<file path="src/rtl/relm_mul_server.sv">
// relm_mul_server: iterative unsigned multiplier serving ReLM custom-op requests.
// Radix-4 shift-add loop: two multiplier bits are consumed per RUN cycle, and the
// loop stops as soon as the remaining multiplier bits are all zero.
// Ports:
//   clk, rst        - clock, asynchronous active-high reset
//   mul_req_in      - request strobe; mul_a_in/mul_x_in are valid while high
//   mul_a_in        - multiplicand (WD bits, unsigned)
//   mul_x_in        - multiplier (WD bits, unsigned)
//   mul_ax_out      - registered 2*WD-bit product
//   mul_valid_out   - high while mul_ax_out holds the latest accepted request's product
//   busy_out        - high while a multiplication is in progress
//   retry_out       - combinational; request refused because the unit is busy
module relm_mul_server #(
    parameter int unsigned WD = 32
) (
    input  logic            clk,
    input  logic            rst,
    input  logic            mul_req_in,
    input  logic [WD-1:0]   mul_a_in,
    input  logic [WD-1:0]   mul_x_in,
    output logic [2*WD-1:0] mul_ax_out,
    output logic            mul_valid_out,
    output logic            busy_out,
    output logic            retry_out
);

    localparam int unsigned PW = 2 * WD;

    typedef enum logic [1:0] {
        S_IDLE = 2'd0,
        S_RUN  = 2'd1,
        S_DONE = 2'd2
    } state_t;

    state_t          state;
    logic [PW-1:0]   ar;
    logic [PW-1:0]   acc;
    logic [WD-1:0]   xr;

    logic [PW-1:0]   pp;
    logic [PW-1:0]   acc_nxt;
    logic [WD-1:0]   xr_nxt;

    // Radix-4 partial product: ar * xr[1:0] built from ar and ar<<1.
    always_comb begin
        pp = '0;
        if (xr[0]) pp = ar;
        if (xr[1]) pp = pp + (ar << 1);
        acc_nxt = acc + pp;
        xr_nxt  = xr >> 2;
    end

    assign retry_out = mul_req_in & busy_out;

    // Control and datapath; IDLE and DONE both accept, DONE additionally holds the result.
    always_ff @(posedge clk or posedge rst) begin
        if (rst) begin
            state         <= S_IDLE;
            ar            <= '0;
            acc           <= '0;
            xr            <= '0;
            mul_ax_out    <= '0;
            mul_valid_out <= 1'b0;
            busy_out      <= 1'b0;
        end else begin
            case (state)
                S_IDLE, S_DONE: begin
                    if (mul_req_in) begin
                        ar            <= PW'(mul_a_in);
                        xr            <= mul_x_in;
                        acc           <= '0;
                        mul_valid_out <= 1'b0;
                        busy_out      <= 1'b1;
                        state         <= S_RUN;
                    end
                end
                S_RUN: begin
                    acc <= acc_nxt;
                    ar  <= ar << 2;
                    xr  <= xr_nxt;
                    // Early exit once no multiplier bits remain.
                    if (xr_nxt == '0) begin
                        mul_ax_out    <= acc_nxt;
                        mul_valid_out <= 1'b1;
                        busy_out      <= 1'b0;
                        state         <= S_DONE;
                    end
                end
                default: begin
                    busy_out <= 1'b0;
                    state    <= S_IDLE;
                end
            endcase
        end
    end

endmodule

</file>
<file path="config.mk">
export PLATFORM = ihp-sg13g2
export DESIGN_NAME = relm_mul_server
export DESIGN_NICKNAME = d
export VERILOG_FILES = /design/src/rtl/relm_mul_server.sv
export SDC_FILE = /design/constraint.sdc
export NUM_CORES = 1
export LEC_CHECK = 0
export ABC_AREA = 0
export BUFFER_PORTS_ARGS = -buffer_cell sg13g2_buf_2
export CORE_AREA = 24 24 345 348
export DETAILED_ROUTE_END_ITERATION = 10
export DIE_AREA = 0 0 369 372
export GPL_ROUTABILITY_DRIVEN = 1
export GPL_TIMING_DRIVEN = 0
export SLEW_MARGIN = 20
export SYNTH_ARGS = -nofsm -noshare
export SYNTH_HDL_FRONTEND = slang
export SYNTH_SLANG_ARGS = --single-unit
</file>
<file path="constraint.sdc">
create_clock -name clk -period 5.6 [get_ports clk]
set_clock_uncertainty 0.1 [all_clocks]
set_input_delay 0.56 -clock clk [delete_from_list [all_inputs] [get_ports clk]]
set_output_delay 0.56 -clock clk [all_outputs]
set_load 0.1 [all_outputs]
</file>
Word level (Yosys, flattened, before mapping)
Index checks and enable logic that the tools add are counted.
Word-level totals
  logic and storage cells: 39
  output and inout port bits: 67
  flip-flop bits (word level): 228
  input port bits: 67
Operators by class
  multiplexer cells: 17
  bitwise logic cells: 1
  reductions and logical operators: 8
  eq/ne operators: 4
  $add $sub $neg: 2
Operators with widths (count)
  64-bit 2-to-1 mux: 4
  64-bit case mux with 2 select lines: 2
  64-bit adder: 2
  32-bit case mux with 2 select lines: 1
  32-bit zero test: 1
  32-bit 2-to-1 mux: 1
  2-bit AND reduction: 3
  1-bit 2-to-1 mux: 4
  2-bit 2-to-1 mux: 2
  2-bit != test (second input constant): 2
  1-bit case mux with 2 select lines: 2
  2-bit case mux with 2 select lines: 1
  3-bit AND reduction: 1
  2-bit by 1-bit == test with 1-bit output (second input constant): 1
  2-bit == test (second input constant): 1
  2-bit zero test: 1
  2-bit nonzero test: 1
  2-bit OR reduction: 1
  1-bit AND: 1

Depth between registers and ports, before layout
Gate-level depths: netlist of the first run.
  depth after elaboration: 5
  depth in mapped cells: 36
  mapped depth without buffers: 25

Least setup slack after synthesis of the first run
Ideal clock, no wire load.
  kind: reg2reg
  start: register xr[0]
  end: register acc[62]
  setup slack: 1.728 ns
  arrival time: 3.654 ns
  buffers on the path: 8
  library setup time: 0.118 ns
  data required time: 5.382 ns
  period minus slack after synthesis: 3.872 ns
  stages on the path, launching flop included: 34
  cell sequence: dfrbpq_1 > buf_16 > buf_16 > nand3b_1 > buf_4 > o21ai_1 > a221oi_1 > buf_4 > nor4_2 > a22oi_1 > buf_4 > buf_16 > or2_2 > buf_8 > o21ai_1 > nand4_1 > buf_4 > nor4_2 > nand4_1 > or4_1 > a221oi_1 > o21ai_1 > nand3_1 > a21oi_2 > o21ai_1 > nand3_1 > a21o_1 > a21oi_2 > o21ai_1 > and2_2 > o21ai_1 > xor2_1 > and2_1 > mux2_1
On the way
  word-level cells in the longest chain between the ends: 5
RTL lines
  start: declaration: line 38  | logic [WD-1:0] xr;
  start signal: assignment: line 70  | xr <= mul_x_in;
  start signal: assignment: line 80  | xr <= xr_nxt;
  64-bit 2-to-1 mux (*): line 47  | if (xr[0]) pp = ar;
  64-bit adder: line 48  | if (xr[1]) pp = pp + (ar << 1);
  64-bit 2-to-1 mux (*): line 48
  64-bit adder (*): line 49  | acc_nxt = acc + pp;
  64-bit case mux with 2 select lines (*): line 66  | case (state)
  end signal: assignment: line 78  | acc <= acc_nxt;
  end: declaration: line 37  | logic [PW-1:0] acc;
Mark *: on every way between the ends. The rest lies on a longest branch, timed or not.
A chain may end at the register's enable or synchronous reset.

Worst setup path in the final report of the first run
  start: register xr[1]
  end: register acc[62]
On the way
  word-level cells in the longest chain between the ends: 3
RTL lines (line)
  64-bit 2-to-1 mux: 48
  64-bit adder: 49
  64-bit case mux with 2 select lines: 66
No other way between the ends.

==> flow_summary_export.csv, run 1 <==
group,metric,value,unit
outcome,outcome,"finished, final reports clean",
final_layout,syn2layout_area_growth,12.9,%
critical_path,slowest_stage,"dfrbpq_1",
die,dieArea,0.137,mm^2
die,coreArea,0.103,mm^2
grt,grt.overflow.total,0,
drt,vias_per_cell,6.74,
final_layout,final_util,44.8,%
yosys,synth_cells,3312,
drt,antenna_left,0,
run,drv_cap,0,
power,p_sw_share,42.6,%
worst_hold_path,worstHoldStart,"mul_ax_out[6]",
critical_path,cp-startpoint,"xr[1]",
drt,wl_metal3,60.2,mm
clock_network,cts_made_buffers,38,
drt,drt_iter0_drc,2140,
yosys,ys_types,43,
power,p_leak,3780,nW
yosys,syn-num-nets,3379,
grt,gr-usage-all-layers,11.4,%
critical_path,cp-end-kind,"flip-flop",
timing,fanout_violations,0,
die,boundaryPins,134,
power,clkPwrFrac,16.1,%
critical_path,r2r_start,"xr[1]",
die,n_tap_cell,0,
die,die_h,372,um
power,p_per_area,223,mW/mm^2
drt,routed_wl,123,mm
yosys,ys_seq_elements,227,
critical_path,critPathMaxFanout,8,
timing,fmax,186,MHz
power,ir_drop,0.00526,V
timing,setup_violations,0,
grt,grt_max_degree,9,
clock_network,cts_tree,"done",
clock_network,cts.sinks,227,
timing,hold_slack,0.179,ns
drt,wl_metal2,53.0,mm
yosys,yosysSeqAreaShare,27.2,%
clock_network,ctsHtreeMaxLevel,3,
critical_path,path_common_cell,"buf_2",
drt,drtPass1Iterations,5,
yosys,yosys.area.top_type,"dfrbpq_1",
clock_network,clock_path_buffers,3,
place,post-dp-hpwl,100,mm
critical_path,slowest_delay,0.29,ns
die,initial_core_util,39.7,%
critical_path,startpoint_type,"flip-flop",
clock_network,cts.hold.buffers_added,0,
yosys,synth_top_area_share,27.2,%
drt,metal4_length,8.92,mm
power,power_frac_comb,52.9,%
timing,worst_slew_pin_slew,0.467,ns
yosys,synthFlopType,"dfrbpq_1",
power,switchingPower,0.00439,W
grt,grt_first_pass_wirelength,180,mm
final_layout,drive_above_1_share,11.8,%
power,intPower,0.00592,W
die,num_rows,85,
yosys,syn_area_per_cell,12.3,um^2
yosys,synth_area,0.0409,mm^2
final_layout,fin_nets,3815,
drt,drc,0,
timing,max_slew_margin,81.4,%
power,seq_power_share,31.0,%
drt,wire_per_inst,32.8,um
grt,grt_pass1_vias,24300,
yosys,synth_area_leaders,"dfrbpq_1 27%, o21ai_1 11%, nand2_1 8.0%",
grt,grt_antenna_before_repair,0,
place,gp_congestion,0.526,
die,die_w,369,um
critical_path,path_class,"reg -> reg",
clock_network,cts_root_buffer,"buf_16",
power,power,0.0103,W
clock_network,clk_pin_slew_worst_paths,0.03,ns
timing,fin_crit,5.39,ns
critical_path,cp_data_arrival_time,5.45,ns
yosys,yosysWarnings,1,
drt,dr_total_vias,25300,
final_layout,n_antenna_cell,0,
timing,timing_hold_violations_final,0,
timing,final-max-slew-violation-count,0,
timing,fin_crit_sh,96.2,%
worst_hold_path,hold_class,"reg -> reg",
place,io_buffers,133,
critical_path,crit_required,5.66,ns
clock_network,insertion_delay,0.28,ns
-- per-layer routing --
metal | vias up | track usage [%] | part of all wire (%)
Metal1 | 12300 | - | -
Metal2 | 11800 | 24.9 | 43
Metal3 | 1147 | 20.2 | 49
Metal4 | 55 | 0.703 | 7.3
Metal5 | - | 0.153 | 0.59
-- flip-flops by register name (all words and copies together) (netlist names) --
register and flops:
mul_ax_out 64, xr 32, mul_valid_out 1, acc 64
state 2, ar 64
-- through the flow --
step	cells	setup WS, ns	cell area (um^2)	setup TNS, ns
2_1_floorplan	3312	0.891	40900	0
3_3_place_gp	3445	-1.30	42100	-243.22
3_5_place_dp	3686	-2.10	43900	-99.69
4_1_cts	3737	0.00255	46000	0
5_1_grt	3750	-0.0279	46200	-0.0306
6_report	3750	0.213	46200	0
-- kinds of logic after synthesis --
kind of cell,after synthesis,share of synthesized area [%]
xor+xnor,158,5.61
flops,227,27.2
compound gates,966,23.6
mux,41,1.92
buf+inv,593,13.0
simple gates,1327,28.6
-- repair_timing --
| item | CTS | global route |
|---|---|---|
| pin swaps | 6 | 15 |
| gates resized for setup | 35 | 27 |
| endpoints found under the setup margin | 90 | 19 |
| setup buffers | 9 | 14 |
-- cells in the mapped netlist (10+ instances only) --
library cell,n
xnor2_1,105
inv_1,144
or3_1,12
nor3_1,63
a221oi_1,53
nand4_1,53
a21oi_2,12
nor2_1,211
buf_8,33
buf_1,279
and2_1,115
nand3b_1,41
or4_1,25
o21ai_1,488
and3_1,28
nor4_2,10
nor4_1,32
nand3_1,102
nor2b_1,48
a21o_1,84
a21oi_1,194
a22oi_1,134
xor2_1,53
or2_1,46
mux2_1,39
buf_4,39
dfrbpq_1,227
nand2_1,449
nand2b_1,54
and4_1,16
buf_2,80
-- area by class of cell --
| type | count | area, um^2 |
|---|---|---|
| clock buffers | 42 | 1910 |
| inverters | 154 | 860 |
| plain buffers | 438 | 4470 |
| fillers | 6512 | 56800 |
| repair buffers | 397 | 3330 |
| multi-input cells | 2492 | 24500 |
| flip-flops and latches | 227 | 11100 |
-- power by group through the flow --
stage          registers [W]  clock network, W  logic [W]
2_1_floorplan        0.00373                 0    0.00307
6_report             0.00319           0.00166    0.00546
4_1_cts              0.00319           0.00166    0.00533
3_5_place_dp         0.00321                 0    0.00528
5_1_grt              0.00323           0.00173    0.00587
3_3_place_gp         0.00325                 0    0.00492
-- critical path: cells and delay by family (launching register included) --
kind | cells | cell delay, ns
compound gates | 8 | 0.93
buf+inv | 17 | 2.60
xor+xnor | 1 | 0.21
flops | 1 | 0.29
mux | 1 | 0.09
simple gates | 8 | 1.04
-- layout by cell type (no fill, tap or decap), drive strengths merged, types with 50 or more instances in the layout --
cell    instances
a221oi         53
and2          116
nand3         102
xnor2         105
a21o           85
nor2          215
a21oi         206
nand4          53
o21ai         488
nand2         456
inv           154
nor3           68
nand2b         54
xor2           53
a22oi         134
nor2b          50
dfrbpq        227
buf           877
-- path summary, 6_finish.rpt --
path / cells after the start / endpoint / slack (ns)
worst max-delay path: 35 / acc[62] / 0.21
worst min-delay path: 2 / mul_ax_out[6] / 0.18
worst max register to register: 35 / acc[62] / 0.21
worst min register to register: 2 / mul_ax_out[6] / 0.18
max in group asynchronous: 7 / mul_ax_out[36] / 3.53
min in group asynchronous: 3 / ar[50] / 0.77
Power figures use the tool's default switching activity.
==> run 2: changes to the inputs <==
--- a/config.mk
+++ b/config.mk
@@ -12,6 +12,7 @@
 export DIE_AREA = 0 0 369 372
 export GPL_ROUTABILITY_DRIVEN = 1
 export GPL_TIMING_DRIVEN = 0
+export PLACE_DENSITY = 0.62
 export SLEW_MARGIN = 20
 export SYNTH_ARGS = -nofsm -noshare
 export SYNTH_HDL_FRONTEND = slang
==> flow_summary_export.csv, run 2 (synthesis results as in run 1) <==
group,metric,value,unit
outcome,outcome,"finished, final reports clean",
clock_network,clk_pin_slew_worst_paths,0.02,ns
die,num_rows,85,
final_layout,final_cells,3791,
drt,wire_per_inst,32.6,um
clock_network,cts_made_buffers,38,
die,initial_core_util,39.7,%
clock_network,cts_root_buffer,"buf_16",
place,place_area,0.0439,mm^2
critical_path,critPathTopFamily,"buffers and inverters",
final_layout,final_area,0.0466,mm^2
critical_path,slowest_stage,"nor4_2",
timing,fmax,189,MHz
clock_network,insertion_delay,0.28,ns
drt,drt_iter0_drc,1895,
clock_network,cts.sinks,227,
die,boundaryPins,134,
timing,fanout_violations,0,
final_layout,drive_above_1_share,11.7,%
drt,dr_total_vias,25300,
critical_path,r2r_start,"xr[0]",
critical_path,cp-end-kind,"flip-flop",
worst_hold_path,worstHoldStart,"mul_ax_out[43]",
drt,drc,0,
drt,vias_per_cell,6.67,
grt,grt_first_pass_wirelength,180,mm
timing,setup_violations,0,
critical_path,path_common_cell,"buf_1",
critical_path,crit_required,5.64,ns
drt,drtPass1Iterations,5,
worst_hold_path,hold-path-endpoint,"mul_ax_out[43]",
drt,antenna_left,0,
clock_network,ctsHtreeMaxLevel,3,
place,dpl.cell_count,3687,
critical_path,path_depth,44,
timing,final-max-slew-violation-count,0,
timing,tns,0,ns
critical_path,startpoint_type,"flip-flop",
timing,timing_hold_violations_final,0,
power,p_per_area,222,mW/mm^2
critical_path,rrSetupSlack,0.32,ns
timing,max_slew_margin,81.9,%
place,io_buffers,133,
grt,grt.overflow.total,0,
die,die_w,369,um
final_layout,final_cell_mix,"539 x buf_1, 488 x o21ai_1, 447 x nand2_1",
die,die_h,372,um
place,gp_congestion,0.529,
drt,routed_wl,124,mm
worst_hold_path,hold_class,"reg -> reg",
critical_path,path_class,"reg -> reg",
final_layout,syn2layout_area_growth,13.9,%
grt,grt_pass1_vias,24500,
timing,worst_slew_pin_slew,0.454,ns
critical_path,slowest_delay,0.22,ns
timing,fin_crit_sh,94.2,%
die,coreArea,0.103,mm^2
die,dieArea,0.137,mm^2
place,post-dp-hpwl,102,mm
power,p_leak,3740,nW
power,ir_drop,0.00735,V
clock_network,cts_tree,"done",
critical_path,path_buf_inv,27,
timing,fin_crit,5.28,ns
grt,gr-usage-all-layers,11.4,%
critical_path,worst_r2r_path_depth,44,
critical_path,cp_data_arrival_time,5.32,ns
final_layout,reg_top3,"acc (64), ar (64), mul_ax_out (64)",
worst_hold_path,holdPathStages,2,
die,n_tap_cell,0,
run,drv_cap,0,
clock_network,clock_path_buffers,3,
grt,grt_antenna_before_repair,0,
final_layout,n_antenna_cell,0,
final_layout,layout_commonest_cell,"buf_1",
grt,grt_max_degree,9,
critical_path,r2r-end,"mul_ax_out[59]",
critical_path,critPathMaxFanout,8,
final_layout,fin_nets,3856,
run 2: cell count changes in the layout (fill, tap and decap cells not counted), sizes merged:
| cell | delta |
|---|---|
| buf | +41 |
run 2: worst reg2reg max path, delay by kind of cell, from the launching register on:
| kind | cells | stage delay [ns] |
|---|---|---|
| xor+xnor | 3 | 0.49 |
| simple gates | 5 | 0.61 |
| flops | 1 | 0.19 |
| buf+inv | 27 | 2.84 |
| compound gates | 9 | 0.91 |
run 2: final cells by class:
type	instances	area [um^2]
Timing Repair Buffer	437	3700
Clock buffer	42	1910
Sequential cell	227	11100
Fill cell	6566	56400
Multi-Input combinational cell	2492	24500
Buffer	439	4500
Inverter	154	860
run 2: worst max-delay path by stage:
| stage | from | slack, ns | endpoint |
|---|---|---|---|
| after floorplan | rst | 0.89 | acc[0] |
| after global placement | rst | -1.31 | mul_ax_out[18] |
| after detailed placement | xr[0] | -2.24 | acc[62] |
| after CTS | xr[0] | 0.01 | acc[62] |
| after global routing | xr[1] | -0.008 | mul_ax_out[59] |
| final | xr[0] | 0.32 | mul_ax_out[59] |
run 2: routing by layer:
metal   vias up  wire length, um  part of all wire [%]  track usage [%]
Metal1    12400                -                     -                -
Metal2    11700            53200                    43             24.9
Metal3     1098            60900                    49             20.4
Metal4       65             8490                   6.9            0.574
Metal5        -              941                  0.76            0.165
run 2: what timing repair did:
item,in CTS,in global routing
endpoints found under the hold margin,0,0
cloned,0,0
hold buffers,0,0
pin swaps,10,16
setup endpoints to repair,101,39
setup buffers,40,22
resized for setup,43,36
run 2: per-stage QoR:
step           setup slack (ns)  util, %  hold WS, ns  total power (W)
3_5_place_dp              -2.24     42.6        0.175          0.00850
6_report                  0.323     45.2        0.177           0.0103
3_3_place_gp              -1.31     40.9        0.171          0.00817
2_1_floorplan             0.891        -        0.163          0.00680
5_1_grt                -0.00777     45.2        0.193           0.0109
4_1_cts                  0.0121     44.9        0.182           0.0102
run 2: where the power goes:
part           switching [W]  total, W  internal, W
clock network       0.000556   0.00165      0.00109
logic                0.00366   0.00549      0.00183
registers           0.000153   0.00319      0.00303
total                0.00437    0.0103      0.00595
